$ cat src/rtl/mem_copy_master_if.sv
// Word-addressed req/gnt/rvalid memory port shared by the core and the copy master.
// One outstanding transaction; rvalid answers both reads and writes.
interface mem_copy_master_if #(
    parameter int unsigned ADDR_W = 32,
    parameter int unsigned DATA_W = 32
);
    logic              req;
    logic              gnt;
    logic              rvalid;
    logic              we;
    logic [ADDR_W-1:0] addr;
    logic [DATA_W-1:0] rdata;
    logic [DATA_W-1:0] wdata;

    modport master (
        output req, addr, we, wdata,
        input  gnt, rvalid, rdata
    );

    modport slave (
        input  req, addr, we, wdata,
        output gnt, rvalid, rdata
    );
endinterface

$ cat src/rtl/mem_copy_master.sv
// Memory-to-memory word copier: reads src+i, writes dst+i, ascending, one transaction
// outstanding on the req/gnt/rvalid port.
module mem_copy_master #(
    parameter int unsigned ADDR_W = 32,
    parameter int unsigned DATA_W = 32,
    parameter int unsigned LEN_W  = 8
) (
    input  logic              clk,
    input  logic              rst,
    input  logic              start_i,
    input  logic [ADDR_W-1:0] src_i,
    input  logic [ADDR_W-1:0] dst_i,
    input  logic [LEN_W-1:0]  len_i,
    output logic              busy_o,
    output logic              done_o,
    output logic [LEN_W-1:0]  count_o,
    mem_copy_master_if.master bus
);

    typedef enum logic [2:0] {
        StIdle, StRdReq, StRdWait, StWrReq, StWrWait, StDone
    } state_e;

    state_e            state_q, state_d;
    logic [ADDR_W-1:0] src_q, src_d;
    logic [ADDR_W-1:0] dst_q, dst_d;
    logic [LEN_W-1:0]  len_q, len_d;
    logic [LEN_W-1:0]  count_q, count_d;
    logic [DATA_W-1:0] data_q, data_d;

    logic              req_c, we_c, busy_c, done_c;
    logic [ADDR_W-1:0] addr_c;
    logic [DATA_W-1:0] wdata_c;
    logic [ADDR_W-1:0] count_ext;
    logic [LEN_W-1:0]  count_inc;

    assign count_ext = ADDR_W'(count_q);
    assign count_inc = count_q + LEN_W'(1);

    always_ff @(posedge clk) begin
        if (rst) begin
            state_q <= StIdle;
            src_q   <= '0;
            dst_q   <= '0;
            len_q   <= '0;
            count_q <= '0;
            data_q  <= '0;
        end else begin
            state_q <= state_d;
            src_q   <= src_d;
            dst_q   <= dst_d;
            len_q   <= len_d;
            count_q <= count_d;
            data_q  <= data_d;
        end
    end

    always_comb begin
        state_d = state_q;
        src_d   = src_q;
        dst_d   = dst_q;
        len_d   = len_q;
        count_d = count_q;
        data_d  = data_q;
        req_c   = 1'b0;
        we_c    = 1'b0;
        addr_c  = '0;
        wdata_c = '0;
        busy_c  = 1'b1;
        done_c  = 1'b0;

        unique case (state_q)
            StIdle: begin
                busy_c = 1'b0;
                if (start_i) begin
                    count_d = '0;
                    if (len_i != '0) begin
                        src_d   = src_i;
                        dst_d   = dst_i;
                        len_d   = len_i;
                        state_d = StRdReq;
                    end else begin
                        state_d = StDone;
                    end
                end
            end
            StRdReq: begin
                req_c  = 1'b1;
                addr_c = src_q + count_ext;
                if (bus.gnt) state_d = StRdWait;
            end
            StRdWait: begin
                if (bus.rvalid) begin
                    data_d  = bus.rdata;
                    state_d = StWrReq;
                end
            end
            StWrReq: begin
                req_c   = 1'b1;
                we_c    = 1'b1;
                addr_c  = dst_q + count_ext;
                wdata_c = data_q;
                if (bus.gnt) state_d = StWrWait;
            end
            StWrWait: begin
                // The write response retires the word; only then does count advance.
                if (bus.rvalid) begin
                    count_d = count_inc;
                    state_d = (count_inc == len_q) ? StDone : StRdReq;
                end
            end
            StDone: begin
                done_c  = 1'b1;
                state_d = StIdle;
            end
            default: state_d = StIdle;
        endcase
    end

    assign bus.req   = req_c;
    assign bus.we    = we_c;
    assign bus.addr  = addr_c;
    assign bus.wdata = wdata_c;
    assign busy_o    = busy_c;
    assign done_o    = done_c;
    assign count_o   = count_q;

endmodule
$ cat src/flat_wrapper.sv
// flat-port wrapper written by rule: the top's interface ports become plain ports
module mem_copy_master_flat 
#(
    parameter int unsigned ADDR_W = 32,
    parameter int unsigned DATA_W = 32,
    parameter int unsigned LEN_W  = 8
)
  (clk, rst, start_i, src_i, dst_i, len_i, busy_o, done_o, count_o, bus_req, bus_addr, bus_we, bus_wdata, bus_gnt, bus_rvalid, bus_rdata);
  mem_copy_master_if #(.ADDR_W(ADDR_W), .DATA_W(DATA_W)) bus_i ();
  input  logic clk;
  input  logic rst;
  input  logic start_i;
  input  logic [ADDR_W-1:0] src_i;
  input  logic [ADDR_W-1:0] dst_i;
  input  logic [LEN_W-1:0] len_i;
  output logic busy_o;
  output logic done_o;
  output logic [LEN_W-1:0] count_o;
  output wire logic [$bits(bus_i.req)-1:0] bus_req;
  output wire logic [$bits(bus_i.addr)-1:0] bus_addr;
  output wire logic [$bits(bus_i.we)-1:0] bus_we;
  output wire logic [$bits(bus_i.wdata)-1:0] bus_wdata;
  input wire logic [$bits(bus_i.gnt)-1:0] bus_gnt;
  input wire logic [$bits(bus_i.rvalid)-1:0] bus_rvalid;
  input wire logic [$bits(bus_i.rdata)-1:0] bus_rdata;
  assign bus_req = bus_i.req;
  assign bus_addr = bus_i.addr;
  assign bus_we = bus_i.we;
  assign bus_wdata = bus_i.wdata;
  assign bus_i.gnt = bus_gnt;
  assign bus_i.rvalid = bus_rvalid;
  assign bus_i.rdata = bus_rdata;
  mem_copy_master #(.ADDR_W(ADDR_W), .DATA_W(DATA_W), .LEN_W(LEN_W)) u_core (.clk(clk), .rst(rst), .start_i(start_i), .src_i(src_i), .dst_i(dst_i), .len_i(len_i), .busy_o(busy_o), .done_o(done_o), .count_o(count_o), .bus(bus_i));
endmodule
$ cat config.mk
export PLATFORM = asap7
export DESIGN_NAME = mem_copy_master_flat
export DESIGN_NICKNAME = d
export VERILOG_FILES = /design/src/rtl/mem_copy_master_if.sv /design/src/rtl/mem_copy_master.sv /design/src/flat_wrapper.sv
export SDC_FILE = /design/constraint.sdc
export NUM_CORES = 1
export LEC_CHECK = 0
export ABC_CLOCK_PERIOD_IN_PS = 560
export BUFFER_PORTS_ARGS = -buffer_cell BUFx2_ASAP7_75t_R
export CAP_MARGIN = 10
export CORE_MARGIN = 1.5
export CORE_UTILIZATION = 35
export CORNER = TC
export DETAILED_ROUTE_END_ITERATION = 8
export GPL_ROUTABILITY_DRIVEN = 0
export SYNTH_ARGS = -nofsm -noshare
export SYNTH_HDL_FRONTEND = slang
export SYNTH_SLANG_ARGS = --single-unit
$ cat constraint.sdc
# times in ps, capacitances in fF
create_clock -name clk -period 560 [get_ports clk]
set_input_delay 112 -clock clk [delete_from_list [all_inputs] [get_ports clk]]
set_output_delay 112 -clock clk [all_outputs]
set_load 10 [all_outputs]
$ cat asap7_excerpts/config.mk
# Excerpt of asap7/config.mk
# A value set with ?= is a default, which the design's own settings replace.
export DONT_USE_CELLS          = *x1p*_ASAP7* *xp*_ASAP7*
export DONT_USE_CELLS          += SDF* ICG*
export MIN_ROUTING_LAYER       ?= M2
export MIN_CLK_ROUTING_LAYER   ?= M4
export MAX_ROUTING_LAYER       ?= M7
$ cat asap7_excerpts/tech.lef
# Excerpt of asap7/lef/asap7_tech_1x_201209.lef
LAYER M2
  TYPE ROUTING ;
  DIRECTION HORIZONTAL ;
  WIDTH 0.018 ;
  PITCH 0.045 0.036 ;
END M2
LAYER M3
  TYPE ROUTING ;
  DIRECTION VERTICAL ;
  PITCH 0.036 ;
  WIDTH 0.018 ;
END M3
LAYER M4
  TYPE ROUTING ;
  DIRECTION HORIZONTAL ;
  PITCH 0.048 ;
  WIDTH 0.024 ;
END M4
LAYER M5
  TYPE ROUTING ;
  DIRECTION VERTICAL ;
  PITCH 0.048 ;
  WIDTH 0.024 ;
END M5
LAYER M6
  TYPE ROUTING ;
  DIRECTION HORIZONTAL ;
  PITCH 0.064 ;
  WIDTH 0.032 ;
END M6
LAYER M7
  TYPE ROUTING ;
  DIRECTION VERTICAL ;
  PITCH 0.064 ;
  WIDTH 0.032 ;
  TYPE ROUTING ;
  DIRECTION VERTICAL ;
END M7
# Excerpt of asap7/lef/asap7sc7p5t_28_R_1x_220121a.lef
SITE asap7sc7p5t
  CLASS CORE ;
  SIZE 0.054 BY 0.270 ;
END asap7sc7p5t
$ cat asap7_excerpts/setRC.tcl
# Excerpt of asap7/setRC.tcl
# Resistance in kohm and capacitance in fF, per um of wire. Final timing uses extracted values instead.
set_layer_rc -layer M2 -resistance 4.62311E-02 -capacitance 1.84542E-01
set_layer_rc -layer M3 -resistance 3.63251E-02 -capacitance 1.53955E-01
set_layer_rc -layer M4 -resistance 2.03083E-02 -capacitance 1.89434E-01
set_layer_rc -layer M5 -resistance 1.93005E-02 -capacitance 1.71593E-01
set_layer_rc -layer M6 -resistance 1.18619E-02 -capacitance 1.76146E-01
set_layer_rc -layer M7 -resistance 1.25311E-02 -capacitance 1.47030E-01
set_wire_rc -signal -resistance 3.23151E-02 -capacitance 1.73323E-01
set_wire_rc -clock -resistance 5.13971E-02 -capacitance 1.44549E-01
$ cat asap7_excerpts/cells.lib
/* Excerpt of the cell library that the flow read, with its values unchanged. It holds, for a
   selection of cell families, the type with the most total area after synthesis (run 1). It also
   covers part of the worst setup path after synthesis (run 1). Some of that path's arcs have their
   delay table, with only the index points near the path's slews and loads. Where several tables fit
   an arc's edges, the slowest sets its delay; tables that set no delay on this path are left out.
   The other tables are samples, cut to their first index points. Units and nominal conditions, the
   same in each file, are given once. Everything else is left out. */
/* asap7/lib/NLDM/asap7sc7p5t_AO_RVT_TT_nldm_211120.lib.gz */
library (asap7sc7p5t_AO_RVT_TT_nldm_211120) {
  delay_model : table_lookup;
  capacitive_load_unit (1,ff);
  leakage_power_unit : "1pW";
  time_unit : "1ps";
  voltage_unit : "1V";
  nom_temperature : 25;
  nom_voltage : 0.7;
  operating_conditions (PVT_0P7V_25C) {
    process : 1;
    temperature : 25;
    voltage : 0.7;
  }
  lu_table_template (delay_template_7x7_x1) {
    variable_1 : input_net_transition;
    variable_2 : total_output_net_capacitance;
  }
  cell (AO21x1_ASAP7_75t_R) {
    area : 0.08748;
    pin (Y) {
      direction : output;
      function : "(A1 * A2) + (B)";
      timing () {
        related_pin : "A2";
        timing_sense : positive_unate;
        timing_type : combinational;
        cell_fall (delay_template_7x7_x1) {
          index_1 ("20, 40, 80");
          index_2 ("0.72, 1.44, 2.88");
          values ( \
            "23.3386, 26.3504, 31.5679", \
            "28.2761, 31.4172, 36.8163", \
            "35.1346, 38.3814, 43.853" \
          );
        }
      }
    }
    pin (A1) {
      direction : input;
      capacitance : 0.556025;
    }
    pin (A2) {
      direction : input;
      capacitance : 0.57002;
    }
    pin (B) {
      direction : input;
      capacitance : 0.570737;
    }
  }
}
/* asap7/lib/NLDM/asap7sc7p5t_INVBUF_RVT_TT_nldm_220122.lib.gz */
library (asap7sc7p5t_INVBUF_RVT_TT_nldm_211120) {
  lu_table_template (delay_template_7x7_x1) {
    variable_1 : input_net_transition;
    variable_2 : total_output_net_capacitance;
  }
  cell (BUFx6f_ASAP7_75t_R) {
    area : 0.1458;
    pin (Y) {
      direction : output;
      function : "A";
      timing () {
        related_pin : "A";
        timing_sense : positive_unate;
        timing_type : combinational;
        cell_fall (delay_template_7x7_x1) {
          index_1 ("10, 20, 40");
          index_2 ("5.76, 11.52");
          values ( \
            "19.9362, 23.7036", \
            "23.4789, 27.2467", \
            "29.6023, 33.501" \
          );
        }
      }
    }
    pin (A) {
      direction : input;
      capacitance : 1.20287;
    }
  }
}
/* asap7/lib/NLDM/asap7sc7p5t_OA_RVT_TT_nldm_211120.lib.gz */
library (asap7sc7p5t_OA_RVT_TT_nldm_211120) {
  power_lut_template (power_template_7x7_x1) {
    variable_1 : input_transition_time;
    variable_2 : total_output_net_capacitance;
  }
  cell (OA211x2_ASAP7_75t_R) {
    area : 0.11664;
    leakage_power () {
      value : 158.446;
    }
    pin (Y) {
      direction : output;
      function : "(A1 * B * C) + (A2 * B * C)";
      internal_power () {
        related_pin : "C";
        when : "(!A1 * A2 * B)";
        rise_power (power_template_7x7_x1) {
          index_1 ("5, 10, 20");
          index_2 ("1.44, 2.88, 5.76");
          values ( \
            "0.182451, 0.188444, 0.196101", \
            "0.18054, 0.186668, 0.194851", \
            "0.179179, 0.184837, 0.192528" \
          );
        }
      }
    }
    pin (A1) {
      direction : input;
      capacitance : 0.488092;
    }
    pin (A2) {
      direction : input;
      capacitance : 0.516908;
    }
    pin (B) {
      direction : input;
      capacitance : 0.393812;
    }
    pin (C) {
      direction : input;
      capacitance : 0.404454;
    }
  }
}
/* asap7/lib/NLDM/asap7sc7p5t_SEQ_RVT_TT_nldm_220123.lib */
library (asap7sc7p5t_SEQ_RVT_TT_nldm_220123) {
  lu_table_template (delay_template_7x7) {
    variable_1 : input_net_transition;
    variable_2 : total_output_net_capacitance;
  }
  power_lut_template (passive_power_template_7x1) {
    variable_1 : input_transition_time;
  }
  cell (DFFHQNx1_ASAP7_75t_R) {
    area : 0.2916;
    leakage_power () {
      value : 229.737;
    }
    pin (QN) {
      direction : output;
      function : "IQN";
      timing () {
        related_pin : "CLK";
        timing_sense : non_unate;
        timing_type : rising_edge;
        cell_rise (delay_template_7x7) {
          index_1 ("5, 10");
          index_2 ("2.88, 5.76");
          values ( \
            "59.6949, 73.0025", \
            "61.4278, 74.7336" \
          );
        }
      }
    }
    pin (CLK) {
      direction : input;
      capacitance : 0.474736;
      internal_power () {
        when : "(!D * !QN)";
        fall_power (passive_power_template_7x1) {
          index_1 ("5, 10, 20");
          values ( \
            "0.573837, 0.570405, 0.564506" \
          );
        }
      }
    }
    pin (D) {
      direction : input;
      capacitance : 0.558822;
    }
    ff (IQN,IQNN) {
      clocked_on : "CLK";
      next_state : "!D";
    }
  }
}
/* asap7/lib/NLDM/asap7sc7p5t_SIMPLE_RVT_TT_nldm_211120.lib.gz */
library (asap7sc7p5t_SIMPLE_RVT_TT_nldm_211120) {
  lu_table_template (delay_template_7x7_x1) {
    variable_1 : input_net_transition;
    variable_2 : total_output_net_capacitance;
  }
  cell (AND2x4_ASAP7_75t_R) {
    area : 0.1458;
    pin (Y) {
      direction : output;
      function : "(A * B)";
      timing () {
        related_pin : "A";
        timing_sense : positive_unate;
        timing_type : combinational;
        cell_fall (delay_template_7x7_x1) {
          index_1 ("10, 20");
          index_2 ("2.88, 5.76, 11.52");
          values ( \
            "21.0385, 24.1266, 29.4089", \
            "24.7494, 27.8549, 33.1097" \
          );
        }
      }
    }
    pin (A) {
      direction : input;
      capacitance : 1.02282;
    }
    pin (B) {
      direction : input;
      capacitance : 0.986417;
    }
  }
  cell (FAx1_ASAP7_75t_R) {
    area : 0.20412;
    pin (CON) {
      direction : output;
      function : "(!A * !B) + (!A * !CI) + (!B * !CI)";
      timing () {
        related_pin : "B";
        timing_sense : negative_unate;
        timing_type : combinational;
        when : "(!A * CI)";
        cell_rise (delay_template_7x7_x1) {
          index_1 ("10, 20, 40");
          index_2 ("0.72, 1.44, 2.88, 5.76");
          values ( \
            "22.0323, 27.8644, 39.2851, 61.7625", \
            "25.1712, 31.0582, 42.4856, 65.0766", \
            "31.3969, 37.3889, 48.8179, 71.462" \
          );
        }
      }
    }
    pin (SN) {
      direction : output;
      function : "(A * B * !CI) + (A * !B * CI) + (!A * B * CI) + (!A * !B * !CI)";
    }
    pin (A) {
      direction : input;
      capacitance : 1.82696;
    }
    pin (B) {
      direction : input;
      capacitance : 1.99671;
    }
    pin (CI) {
      direction : input;
      capacitance : 1.49446;
    }
  }
  cell (NAND2x1_ASAP7_75t_R) {
    area : 0.08748;
    leakage_power () {
      value : 91.2355;
    }
    pin (Y) {
      direction : output;
      function : "(!A) + (!B)";
      timing () {
        related_pin : "B";
        timing_sense : negative_unate;
        timing_type : combinational;
        cell_rise (delay_template_7x7_x1) {
          index_1 ("10, 20, 40");
          index_2 ("5.76, 11.52, 23.04");
          values ( \
            "30.5922, 53.3917, 98.8044", \
            "34.1504, 57.0868, 102.469", \
            "41.8162, 64.6018, 110.272" \
          );
        }
      }
    }
    pin (A) {
      direction : input;
      capacitance : 0.990183;
    }
    pin (B) {
      direction : input;
      capacitance : 0.990331;
    }
  }
  cell (NOR2x1_ASAP7_75t_R) {
    area : 0.08748;
    leakage_power () {
      value : 82.0628;
    }
    pin (Y) {
      direction : output;
      function : "(!A * !B)";
    }
    pin (A) {
      direction : input;
      capacitance : 1.00136;
    }
    pin (B) {
      direction : input;
      capacitance : 1.01718;
    }
  }
  cell (OR3x1_ASAP7_75t_R) {
    area : 0.08748;
    pin (Y) {
      direction : output;
      function : "(A) + (B) + (C)";
      timing () {
        related_pin : "A";
        timing_sense : positive_unate;
        timing_type : combinational;
        cell_fall (delay_template_7x7_x1) {
          index_1 ("20, 40");
          index_2 ("0.72, 1.44, 2.88");
          values ( \
            "29.6559, 33.2429, 39.1567", \
            "35.1281, 38.7962, 44.7739" \
          );
        }
      }
    }
    pin (A) {
      direction : input;
      capacitance : 0.591509;
    }
    pin (B) {
      direction : input;
      capacitance : 0.553062;
    }
    pin (C) {
      direction : input;
      capacitance : 0.553348;
    }
  }
}
Use of the excerpt's cells after synthesis (run 1)
instances and area
  cell                           count  area (um^2)
  DFFHQNx1                       115    33.534
  OA211x2                        108    12.597
  NAND2x1                        133    11.635
  NOR2x1                         57     4.986
  AO21x1                         41     3.587
  OR3x1                          29     2.537
  BUFx6f                         4      0.583
  FAx1                           1      0.204
  AND2x4                         1      0.146
  types not in the excerpt (28)  375    38.156
  total                          864    107.965

Slew, load and delay along the worst setup path after synthesis (run 1)
No wires, ideal clock.

launch
  path kind = register to output
  clock arrival at the launching flip-flop = 0.0 ps

arc by arc
  cell      arc      edges       input transition (ps)  output load (fF)  cell delay (ps)  output arrival (ps)
  DFFHQNx1  CLK->QN  rise->rise  0.0                    4.37              64.9             64.9
  INVx3     A->Y     rise->fall  49.4                   4.92              19.8             84.7
  OR3x2     A->Y     fall->fall  22.2                   5.05              46.2             130.9
  BUFx6f    A->Y     fall->fall  26.9                   6.90              26.4             157.2
  BUFx2     A->Y     fall->fall  13.0                   5.83              29.7             186.9
  BUFx2     A->Y     fall->fall  23.9                   6.87              35.2             222.1
  AO21x1    A2->Y    fall->fall  27.4                   2.00              30.3             252.4
  FAx1      B->CON   fall->rise  18.5                   1.56              31.5             283.9
  INVx1     A->Y     rise->fall  50.7                   1.49              19.7             303.6
  OR3x1     A->Y     fall->fall  21.8                   1.56              34.2             337.8
  AO31x2    A3->Y    fall->fall  17.7                   1.95              24.8             362.6
  AND2x4    A->Y     fall->fall  11.0                   5.14              23.8             386.5
  BUFx4f    A->Y     fall->fall  13.5                   9.66              27.1             413.5
  OR3x1     A->Y     fall->fall  20.8                   0.99              31.2             444.8
  NAND2x1   B->Y     fall->rise  13.8                   10.00             48.8             493.5

end of the path
  arrival time = 493.5 ps
  required time = 448.0 ps
  path slack = -45.5 ps

==> load_flow_metrics.sql, run 1 <==
INSERT INTO impl_metrics (metric_group, metric, value, unit) VALUES
('sta', 'finalCritPeriodShare', '1.07', ''),
('worst_setup_path', 'required', '448', 'ps'),
('global_route', 'globalRoute.totalOverflow', '0', ''),
('cts', 'clock_path_buffers', '2', ''),
('floorplanning', 'initial_util', '0.356', ''),
('power', 'ir_worst_vdd', '0.00228', 'V'),
('route', 'post_drt_wl_per_cell', '2.49', 'µm'),
('sta', 'headroom_to_the_max_slew_limit', '0.393', ''),
('route', 'wl', '2980', 'µm'),
('placement', 'place_inst', '1132', ''),
('worst_setup_path', 'worst_path_most_repeated_cell', 'BUFx6f_ASAP7_75t_R', ''),
('floorplanning', 'placeableCoreArea', '303', 'µm²'),
('power', 'power.total', '0.956', 'mW'),
('floorplanning', 'die_height', '20.6', 'µm'),
('worst_setup_path', 'worst-path-max-fanout', '6', ''),
('yosys', 'ys_top_cells_by_count', '133 x NAND2x1_ASAP7_75t_R, 115 x DFFHQNx1_ASAP7_75t_R, 108 x OA211x2_ASAP7_75t_R, 62 x BUFx2_ASAP7_75t_R, 57 x NOR2x1_ASAP7_75t_R', ''),
('power', 'p_leak', '137', 'nW'),
('yosys', 'synth_most_common_cell', 'NAND2x1_ASAP7_75t_R', ''),
('job', 'cap_viol_max_count', '0', ''),
('yosys', 'postSynth.asyncResetShare', '0', ''),
('cts', 'clk-insertion-delay-late', '88', 'ps'),
('sta', 'worst_slack', '-38.5', 'ps'),
('yosys', 'number_of_distinct_library_cell_variants_in_the_gate_level_netlist_after_synthesis', '37', ''),
('route', 'detail-route-antenna-nets', '0', ''),
('finish', 'antenna_cells_inserted', '0', ''),
('route', 'wl_m2', '1200', 'µm'),
('cts', 'clkTransAtPathRegs', '17', 'ps'),
('route', 'detailroute.wirelength.m3', '1290', 'µm'),
('yosys', 'post_synth_main_area_contributors', 'DFFHQNx1_ASAP7_75t_R 31%, OA211x2_ASAP7_75t_R 12%, NAND2x1_ASAP7_75t_R 11%', ''),
('finish', 'n_fill_cell', '1568', ''),
('placement', 'numPortBuffers', '184', ''),
('finish', 'final_util', '0.445', ''),
('sta', 'final-max-slew-violation-count', '0', ''),
('global_route', 'vias_in_the_first_global_route', '8162', ''),
('finish', 'layoutNonFillerInstCount', '1199', ''),
('yosys', 'ys_dominant_reg_cell', 'DFFHQNx1_ASAP7_75t_R', ''),
('yosys', 'syn_nets', '974', ''),
('finish', 'multiInputGateArea', '67.7', 'µm²'),
('route', 'm4_length', '384', 'µm'),
('sta', 'tightestPinTransition', '194', 'ps'),
('global_route', 'grt_start_max_net_pins', '69', ''),
('cts', 'cts_sinks', '115', ''),
('sta', 'rsz_0062_raised_after_global_routing', 'yes', ''),
('route', 'drt_first_iter_violations', '248', ''),
('floorplanning', 'die_width', '20.6', 'µm'),
('worst_setup_path', 'cp_top_family', 'simple AND/OR/NAND/NOR gates', ''),
('finish', 'proportion_of_layout_cells_with_a_drive_suffix_above_1', '0.484', ''),
('yosys', 'ys_seq_area_frac', '0.311', ''),
('power', 'cellPowerDensity', '7080', 'mW/mm²'),
('cts', 'htreeDepth', '4', ''),
('floorplanning', 'row_count', '64', ''),
('global_route', 'wire_length_of_the_first_global_routing_pass', '4510', 'µm'),
('yosys', 'synthDominantAreaCellType', 'DFFHQNx1_ASAP7_75t_R', ''),
('worst_setup_path', 'worst-setup-path-type', 'flop to primary output', ''),
('cts', 'hold_buffers', '0', ''),
('yosys', 'yosys.area.top_type_share', '0.311', ''),
('finish', 'fin_area', '135', 'µm²'),
('worst_hold_path', 'hp-class', 'input pin to flop', ''),
('finish', 'area_delta_synth_final', '25.0', '%'),
('placement', 'dp_worst_setup_slack', '24.4', 'ps'),
('finish', 'finish.net_count', '1168', ''),
('worst_setup_path', 'crit_chain', 'OR3x2 -> BUFx6f -> AO221x2 -> OR3x1 -> OR2x2 -> OR5x1 -> OR4x1 -> NAND2x1 -> BUFx6f', ''),
('yosys', 'mean_post_synth_cell_area', '0.125', 'µm²'),
('run_status', 'run_status', 'finished, violations left', ''),
('global_route', 'grtUsageTotal', '0.0832', ''),
('run_status', 'violations', 'negative setup slack', ''),
('worst_setup_path', 'critical_path.startpoint_type', 'flop', ''),
('worst_setup_path', 'critical-path-slowest-cell', 'DFFHQNx2_ASAP7_75t_R', ''),
('sta', 'final-setup-viol-count', '26', ''),
('cts', 'tritoncts', 'done', ''),
('route', 'vias_per_cell', '7.44', '');
==> layout make-up <==
cell class	count	share of cell area
Clock buffer	22	0.0367
Clock inverter	10	0.00735
Inverter	36	0.0131
Multi-Input combinational cell	642	0.501
Sequential cell	115	0.249
Tap cell	128	0.0277
Timing Repair Buffer	245	0.165
Timing Repair inverter	1	0.000540
==> cell families (layout without fill, tap and decap cells) <==
| logic type | after synthesis | in the layout | synth area share |
|---|---|---|---|
| XOR/XNOR | 16 | 16 | 0.0238 |
| flip-flops | 115 | 115 | 0.311 |
| buffers and inverters | 109 | 314 | 0.0690 |
| AO/OA/AOI/OAI | 245 | 245 | 0.269 |
| AND/OR/NAND/NOR | 376 | 378 | 0.324 |
| adder cells (fa/ha/maj) | 3 | 3 | 0.00432 |
==> sequential cells by signal, indices dropped and copies added, names as in the netlist <==
| signal | count |
|---|---|
| u_core.data_q | 32 |
| u_core.src_q | 32 |
| u_core.state_q | 3 |
| u_core.dst_q | 32 |
| u_core.len_q | 8 |
| u_core.count_o | 8 |
==> through the flow <==
step	hold slack, ps	TNS (ps)
after CTS	55.6	-698
after global placement	82.3	0
final	52.2	-757
after global routing	49.0	-1205
after floorplan	80.3	-14.6
after detailed placement	82.0	0
==> timing repair <==
action / in CTS / in global routing
resized for setup: 94 / 15
pin swaps: 30 / 16
setup endpoints to repair: 28 / 29
cloned: 6 / 0
setup buffers: 23 / 6
==> where the power goes <==
| group | switching (mW) | leakage, nW | internal (mW) | total (mW) |
|---|---|---|---|---|
| Clock | 0.120 | 8.78 | 0.198 | 0.318 |
| Sequential | 0.0326 | 25.8 | 0.296 | 0.329 |
| Combinational | 0.168 | 102 | 0.141 | 0.309 |
| Total | 0.320 | 137 | 0.635 | 0.956 |
==> layer usage <==
metal  vias to the layer above  GRT usage  share of wire
M4                         104     0.0509           0.13
M2                        4816      0.188           0.40
M7                           -          0              0
M3                         519      0.147           0.43
M1                        3480          -              -
M6                           0          0              0
M5                           0     0.0234          0.038
==> placed cells by master (no fill, tap or decap), types with 19 or more instances in the layout <==
cell type and instances:
AND3x1_ASAP7_75t_R 21, NAND2x1_ASAP7_75t_R 131, AND2x2_ASAP7_75t_R 37, AOI21x1_ASAP7_75t_R 29
OR3x1_ASAP7_75t_R 29, AND4x1_ASAP7_75t_R 19, AO21x1_ASAP7_75t_R 38, OA211x2_ASAP7_75t_R 108
BUFx10_ASAP7_75t_R 19, BUFx3_ASAP7_75t_R 47, DFFHQNx1_ASAP7_75t_R 114, OAI21x1_ASAP7_75t_R 23
OR4x1_ASAP7_75t_R 19, INVx1_ASAP7_75t_R 29, BUFx6f_ASAP7_75t_R 30, OR2x2_ASAP7_75t_R 20
OA21x2_ASAP7_75t_R 21, NOR2x1_ASAP7_75t_R 57, BUFx2_ASAP7_75t_R 159
==> worst paths after layout <==
check / depth (start not counted) / startpoint / to / slack (ps)
hold reg to reg: 2 / u_core.dst_q[29]$_SDFFE_PP0P_ / u_core.dst_q[29]$_SDFFE_PP0P_ / 82
hold / removal: 2 / rst / u_core.count_o[3]$_SDFFE_PP0P_ / 52
setup / recovery: 9 / u_core.state_q[0]$_SDFFE_PP0P_ / bus_addr[30] / -39
setup reg to reg: 7 / u_core.state_q[0]$_SDFFE_PP0P_ / u_core.src_q[14]$_SDFFE_PP0P_ / 162
No activity file was read; power rests on OpenSTA's default activity.
==> run 2, diff against run 1 <==
--- a/config.mk
+++ b/config.mk
@@ -11,8 +11,10 @@
 export CORE_MARGIN = 1.5
 export CORE_UTILIZATION = 35
 export CORNER = TC
+export CTS_BUF_LIST = BUFx16f_ASAP7_75t_R
 export DETAILED_ROUTE_END_ITERATION = 8
 export GPL_ROUTABILITY_DRIVEN = 0
+export MAX_ROUTING_LAYER = M5
 export SYNTH_ARGS = -nofsm -noshare
 export SYNTH_HDL_FRONTEND = slang
 export SYNTH_SLANG_ARGS = --single-unit
==> load_flow_metrics.sql, run 2 (same netlist as run 1, synthesis figures left out) <==
INSERT INTO impl_metrics (metric_group, metric, value, unit) VALUES
('run_status', 'run_status', 'finished, violations left', ''),
('run_status', 'violations', 'negative setup slack', ''),
('finish', 'fin_area', '137', 'µm²'),
('global_route', 'grt_start_max_net_pins', '76', ''),
('worst_setup_path', 'reg2reg_slack', '166', 'ps'),
('floorplanning', 'die_width', '20.6', 'µm'),
('sta', 'worst_slack', '-15.6', 'ps'),
('worst_setup_path', 'worst-setup-path-type', 'flop to primary output', ''),
('global_route', 'wire_length_of_the_first_global_routing_pass', '4400', 'µm'),
('finish', 'area_delta_synth_final', '26.7', '%'),
('sta', 'period_needed', '576', 'ps'),
('floorplanning', 'top_level_ports', '185', ''),
('cts', 'cts_sinks', '115', ''),
('job', 'cap_viol_max_count', '0', ''),
('finish', 'n_fill_cell', '1596', ''),
('global_route', 'vias_in_the_first_global_route', '7895', ''),
('sta', 'rsz_0062_raised_after_global_routing', 'yes', ''),
('route', 'drt_first_iter_violations', '237', ''),
('worst_hold_path', 'hp-class', 'flop to flop', ''),
('cts', 'hold_buffers', '0', ''),
('route', 'vias_per_cell', '7.33', ''),
('route', 'via_count', '8860', ''),
('floorplanning', 'row_count', '64', ''),
('sta', 'final-max-slew-violation-count', '0', ''),
('cts', 'tritoncts', 'done', ''),
('placement', 'dp_worst_setup_slack', '23.8', 'ps'),
('sta', 'max_freq', '1740', 'MHz'),
('worst_setup_path', 'required', '448', 'ps'),
('power', 'cellPowerDensity', '7470', 'mW/mm²'),
('finish', 'layout.cells.most_common_list', '161 x BUFx2_ASAP7_75t_R, 130 x NAND2x1_ASAP7_75t_R, 110 x DFFHQNx1_ASAP7_75t_R, 108 x OA211x2_ASAP7_75t_R, 57 x NOR2x1_ASAP7_75t_R', ''),
('worst_setup_path', 'worst-path-max-fanout', '6', ''),
('cts', 'htreeDepth', '4', ''),
('cts', 'clock_path_buffers', '2', ''),
('sta', 'tightestPinTransition', '250', 'ps'),
('floorplanning', 'initial_util', '0.356', ''),
('route', 'post_drt_wl_per_cell', '2.45', 'µm'),
('cts', 'cts_buffers', '17', ''),
('sta', 'timing.final.hold_violations', '0', ''),
('global_route', 'grtUsageTotal', '0.106', ''),
('placement', 'numPortBuffers', '184', ''),
('sta', 'final.hold.worst_slack', '82.6', 'ps'),
('finish', 'layout.cells.most_common', 'BUFx2_ASAP7_75t_R', ''),
('cts', 'clk-insertion-delay-late', '59', 'ps'),
('worst_setup_path', 'crit_buf_inv', '3', ''),
('worst_setup_path', 'crit_chain', 'BUFx6f -> BUFx6f -> OR5x1 -> AO221x2 -> OR3x1 -> OR2x2 -> OR5x1 -> OR4x1 -> NAND2x1 -> BUFx6f', ''),
('floorplanning', 'placeableCoreArea', '303', 'µm²'),
('worst_setup_path', 'critical_path.max_stage_delay', '74', 'ps'),
('finish', 'antenna_cells_inserted', '0', ''),
('cts', 'clkTransAtPathRegs', '11', 'ps'),
('sta', 'finalCritPeriodShare', '1.03', ''),
('worst_setup_path', 'critical_path.startpoint_type', 'flop', ''),
('worst_setup_path', 'crit_arrival', '464', 'ps'),
('route', 'detail-route-antenna-nets', '0', ''),
('worst_setup_path', 'cp_endpoint_kind', 'primary output', ''),
('route', 'wl', '2970', 'µm'),
('finish', 'final_util', '0.451', ''),
('worst_setup_path', 'cp_top_family', 'simple AND/OR/NAND/NOR gates', ''),
('floorplanning', 'die_height', '20.6', 'µm'),
('worst_setup_path', 'critical-path-slowest-cell', 'DFFHQNx2_ASAP7_75t_R', ''),
('route', 'drt-pass1-iter-count', '4', ''),
('route', 'post_route_drc', '0', ''),
('floorplanning', 'fp.dieArea', '423', 'µm²'),
('cts', 'cts_root_buffer', 'BUFx16f_ASAP7_75t_R', ''),
('placement', 'placed_cell_area', '122', 'µm²'),
('power', 'p_leak', '139', 'nW'),
('finish', 'finish.net_count', '1177', ''),
('finish', 'proportion_of_layout_cells_with_a_drive_suffix_above_1', '0.492', ''),
('sta', 'finalClockSkew', '6.10', 'ps'),
('sta', 'final-setup-viol-count', '12', ''),
('finish', 'largestRegisters', 'u_core.data_q x32, u_core.dst_q x32, u_core.src_q x32', ''),
('power', 'power.total', '1.02', 'mW'),
('placement', 'dpl.hpwl', '2200', 'µm'),
('worst_setup_path', 'worst_path_most_repeated_cell', 'BUFx6f_ASAP7_75t_R', ''),
('power', 'ir_worst_vdd', '0.00345', 'V'),
('global_route', 'globalRoute.totalOverflow', '0', ''),
('sta', 'headroom_to_the_max_slew_limit', '0.220', '');
run 2: changes by cell type in the layout (fill, tap and decap cells not counted), sizes merged:
cell / delta
INV: +3
BUF: +6
run 2: cell type report:
cell class / instances / area [µm²] / share of cell area
Clock buffer: 19 / 6.09 / 0.0446
Timing Repair Buffer: 254 / 22.6 / 0.165
Tap cell: 128 / 3.73 / 0.0273
Inverter: 36 / 1.79 / 0.0131
Multi-Input combinational cell: 642 / 67.7 / 0.495
Sequential cell: 115 / 33.6 / 0.246
Clock inverter: 13 / 1.18 / 0.00863
Timing Repair inverter: 1 / 0.0583 / 0.000426
run 2: path summary, 6_finish.rpt:
check | from | to | cells past startpoint
setup / recovery | u_core.state_q[0]$_SDFFE_PP0P_ | bus_addr[30] | 10
hold / removal | u_core.src_q[31]$_SDFFE_PP0P_ | u_core.src_q[31]$_SDFFE_PP0P_ | 2
setup reg to reg | u_core.state_q[0]$_SDFFE_PP0P_ | u_core.src_q[19]$_SDFFE_PP0P_ | 7
hold reg to reg | u_core.src_q[31]$_SDFFE_PP0P_ | u_core.src_q[31]$_SDFFE_PP0P_ | 2
run 2: stage by stage:
stage	TNS [ps]	cells
2_1_floorplan	-14.6	864
3_3_place_gp	0	1133
3_5_place_dp	0	1133
4_1_cts	-133	1184
5_1_grt	-371	1208
6_report	-65.2	1208
run 2: where the power goes:
| part | switching (mW) | internal, mW |
|---|---|---|
| Sequential | 0.0329 | 0.298 |
| Clock | 0.136 | 0.243 |
| Combinational | 0.168 | 0.144 |
| Total | 0.337 | 0.685 |
run 2: timing repair:
action / in CTS / in global routing
cloned: 5 / 3
setup endpoints to repair: 25 / 26
gates resized for setup: 76 / 37
endpoints found under the hold margin: 0 / 0
pin swaps: 13 / 19
setup buffers: 14 / 21
run 2: per-layer routing:
metal,global-route usage,wire length [µm]
M2,0.190,1200
M3,0.140,1270
M4,0.0476,378
M5,0.0268,120
M6,-,0
M7,-,0
run 2: worst reg2reg max path: stages, from the launching register on:
cell	delay, ps
DFFHQNx2_ASAP7_75t_R	70
BUFx2_ASAP7_75t_R	44
AND2x2_ASAP7_75t_R	36
INVx1_ASAP7_75t_R	13
OR3x1_ASAP7_75t_R	83
BUFx10_ASAP7_75t_R	66
NAND2x1_ASAP7_75t_R	41
OA211x2_ASAP7_75t_R	29
==> run 3, diff against run 2 <==
--- a/config.mk
+++ b/config.mk
@@ -15,6 +15,7 @@
 export DETAILED_ROUTE_END_ITERATION = 8
 export GPL_ROUTABILITY_DRIVEN = 0
 export MAX_ROUTING_LAYER = M5
+export RECOVER_POWER = 50
 export SYNTH_ARGS = -nofsm -noshare
 export SYNTH_HDL_FRONTEND = slang
 export SYNTH_SLANG_ARGS = --single-unit
==> constraint.sdc (replaced) <==
# times in ps, capacitances in fF
create_clock -name clk -period 560 [get_ports clk]
set_input_delay 112 -clock clk [delete_from_list [all_inputs] [get_ports clk]]
set_output_delay 112 -clock clk [all_outputs]
set_load 0.5 [all_outputs]
==> load_flow_metrics.sql, run 3 (same netlist as run 1, synthesis figures left out) <==
INSERT INTO impl_metrics (metric_group, metric, value, unit) VALUES
('finish', 'proportion_of_layout_cells_with_a_drive_suffix_above_1', '0.491', ''),
('finish', 'area_delta_synth_final', '25.8', '%'),
('run_status', 'run_status', 'finished, violations left', ''),
('floorplanning', 'fp.dieArea', '423', 'µm²'),
('floorplanning', 'die_height', '20.6', 'µm'),
('sta', 'period_needed', '567', 'ps'),
('finish', 'layout.cells.most_common', 'BUFx2_ASAP7_75t_R', ''),
('global_route', 'grt_start_max_net_pins', '74', ''),
('global_route', 'vias_in_the_first_global_route', '7937', ''),
('finish', 'fin_area', '136', 'µm²'),
('sta', 'tightestPinTransition', '241', 'ps'),
('global_route', 'wire_length_of_the_first_global_routing_pass', '4380', 'µm'),
('worst_setup_path', 'critical_path.max_stage_delay', '72', 'ps'),
('worst_setup_path', 'cp_endpoint_kind', 'primary output', ''),
('worst_setup_path', 'crit_arrival', '455', 'ps'),
('route', 'drt_first_iter_violations', '266', ''),
('placement', 'placed_cell_area', '122', 'µm²'),
('sta', 'final-max-slew-violation-count', '0', ''),
('worst_setup_path', 'worst-setup-path-type', 'flop to primary output', ''),
('cts', 'tritoncts', 'done', ''),
('floorplanning', 'row_count', '64', ''),
('floorplanning', 'top_level_ports', '185', ''),
('cts', 'htreeDepth', '4', ''),
('sta', 'finalCritPeriodShare', '1.01', ''),
('global_route', 'grtUsageTotal', '0.106', ''),
('global_route', 'globalRoute.totalOverflow', '0', ''),
('worst_setup_path', 'critical_path.startpoint_type', 'flop', ''),
('floorplanning', 'die_width', '20.6', 'µm'),
('sta', 'timing.final.hold_violations', '0', ''),
('worst_setup_path', 'required', '448', 'ps'),
('floorplanning', 'placeableCoreArea', '303', 'µm²'),
('route', 'drt-pass1-iter-count', '4', ''),
('worst_setup_path', 'worst-path-max-fanout', '5', ''),
('run_status', 'violations', 'negative setup slack', ''),
('placement', 'dp_worst_setup_slack', '24.7', 'ps'),
('finish', 'multiInputGateArea', '68.1', 'µm²'),
('finish', 'layout.cells.most_common_list', '171 x BUFx2_ASAP7_75t_R, 131 x NAND2x1_ASAP7_75t_R, 112 x DFFHQNx1_ASAP7_75t_R, 108 x OA211x2_ASAP7_75t_R, 58 x BUFx3_ASAP7_75t_R', ''),
('finish', 'n_fill_cell', '1584', ''),
('cts', 'cts_sinks', '115', ''),
('route', 'via_count', '8907', ''),
('worst_setup_path', 'critical-path-slowest-cell', 'DFFHQNx2_ASAP7_75t_R', ''),
('route', 'wl', '3040', 'µm'),
('worst_setup_path', 'crit_buf_inv', '3', ''),
('worst_setup_path', 'crit_chain', 'OR3x2 -> BUFx6f -> AO21x1 -> FAx1 -> INVx1 -> OR3x1 -> AO31x2 -> AND2x6 -> OR5x1 -> OAI21x1 -> BUFx3', ''),
('finish', 'largestRegisters', 'u_core.data_q x32, u_core.dst_q x32, u_core.src_q x32', ''),
('finish', 'antenna_cells_inserted', '0', ''),
('cts', 'cts_buffers', '17', ''),
('sta', 'rsz_0062_raised_after_global_routing', 'yes', ''),
('placement', 'dpl.hpwl', '2240', 'µm'),
('sta', 'worst_slack', '-6.96', 'ps'),
('cts', 'clkTransAtPathRegs', '12', 'ps'),
('sta', 'final-setup-viol-count', '14', ''),
('sta', 'finalClockSkew', '5.51', 'ps'),
('route', 'vias_per_cell', '7.39', ''),
('power', 'p_leak', '135', 'nW'),
('route', 'detail-route-antenna-nets', '0', ''),
('job', 'cap_viol_max_count', '0', ''),
('route', 'post_route_drc', '0', ''),
('cts', 'cts_root_buffer', 'BUFx16f_ASAP7_75t_R', ''),
('power', 'ir_worst_vdd', '0.00340', 'V'),
('finish', 'final-seq-area', '33.6', 'µm²'),
('floorplanning', 'initial_util', '0.356', ''),
('cts', 'hold_buffers', '0', ''),
('finish', 'finish.net_count', '1174', ''),
('placement', 'numPortBuffers', '184', ''),
('worst_hold_path', 'hp-class', 'flop to flop', ''),
('route', 'post_drt_wl_per_cell', '2.52', 'µm'),
('sta', 'max_freq', '1760', 'MHz'),
('cts', 'clock_path_buffers', '2', ''),
('cts', 'clk-insertion-delay-late', '59', 'ps'),
('sta', 'headroom_to_the_max_slew_limit', '0.247', ''),
('power', 'cellPowerDensity', '7460', 'mW/mm²'),
('worst_setup_path', 'cp_top_family', 'simple AND/OR/NAND/NOR gates', '');
run 3: changes by cell type in the layout (fill, tap and decap cells not counted), sizes merged:
cell / before / now
BUF: 273 / 271
INV: 50 / 48
NOR3: 6 / 7
run 3: where the power goes:
part | switching [mW] | total, mW | leakage (nW) | internal (mW)
Clock | 0.137 | 0.413 | 12.4 | 0.277
Combinational | 0.136 | 0.268 | 96.9 | 0.132
Sequential | 0.0335 | 0.332 | 25.9 | 0.298
Total | 0.306 | 1.01 | 135 | 0.706
run 3: layer usage:
metal | routed length [µm] | track usage | vias up | part of all wire
M6 | 0 | - | 0 | 0
M7 | 0 | - | - | 0
M2 | 1230 | 0.189 | 4785 | 0.40
M4 | 366 | 0.0457 | 106 | 0.12
M3 | 1320 | 0.141 | 524 | 0.43
M5 | 133 | 0.0274 | 0 | 0.044
M1 | - | - | 3492 | -
run 3: final timing paths:
| kind | from | endpoint | slack, ps | depth (start not counted) |
|---|---|---|---|---|
| min reg2reg | u_core.src_q[31]$_SDFFE_PP0P_ | u_core.src_q[31]$_SDFFE_PP0P_ | 82 | 2 |
| min | u_core.src_q[31]$_SDFFE_PP0P_ | u_core.src_q[31]$_SDFFE_PP0P_ | 82 | 2 |
| max reg2reg | u_core.state_q[1]$_SDFFE_PP0P_ | u_core.src_q[5]$_SDFFE_PP0P_ | 166 | 8 |
| max | u_core.state_q[1]$_SDFFE_PP0P_ | bus_addr[12] | -7 | 11 |
run 3: cell type report:
| type | count | area share |
|---|---|---|
| multi-input combinational | 643 | 0.502 |
| sequential | 115 | 0.247 |
| timing repair buffer | 249 | 0.151 |
| clock buffer | 22 | 0.0520 |
| tap | 128 | 0.0275 |
| inverter | 36 | 0.0129 |
| clock inverter | 10 | 0.00676 |
| timing repair inverter | 2 | 0.00107 |
run 3: timing repair:
item / 4_1_cts / 5_1_grt
endpoints found under the hold margin: 0 / 0
setup endpoints to repair: 24 / 24
cloned: 3 / 5
setup buffers: 18 / 18
pin swaps: 8 / 20
resized for setup: 26 / 32
run 3: worst min-delay path, cell delays in order, from the launching register on:
cell	delay, ps
DFFHQNx1_ASAP7_75t_R	52
NAND2x1_ASAP7_75t_R	10
OA211x2_ASAP7_75t_R	32
run 3: per-stage QoR:
| step | TNS (ps) | utilization | total power [mW] | hold WS (ps) | cells |
|---|---|---|---|---|---|
| finish | -57.5 | 0.448 | 1.01 | 82.1 | 1205 |
| global route | -358 | 0.448 | 1.04 | 81.1 | 1205 |
| CTS | -137 | 0.437 | 1.01 | 80.6 | 1182 |
| detailed placement | 0 | 0.402 | 0.585 | 82.1 | 1129 |
| global placement | 0 | 0.402 | 0.583 | 82.1 | 1129 |
| floorplan | 0 | - | 0.538 | 80.3 | 864 |
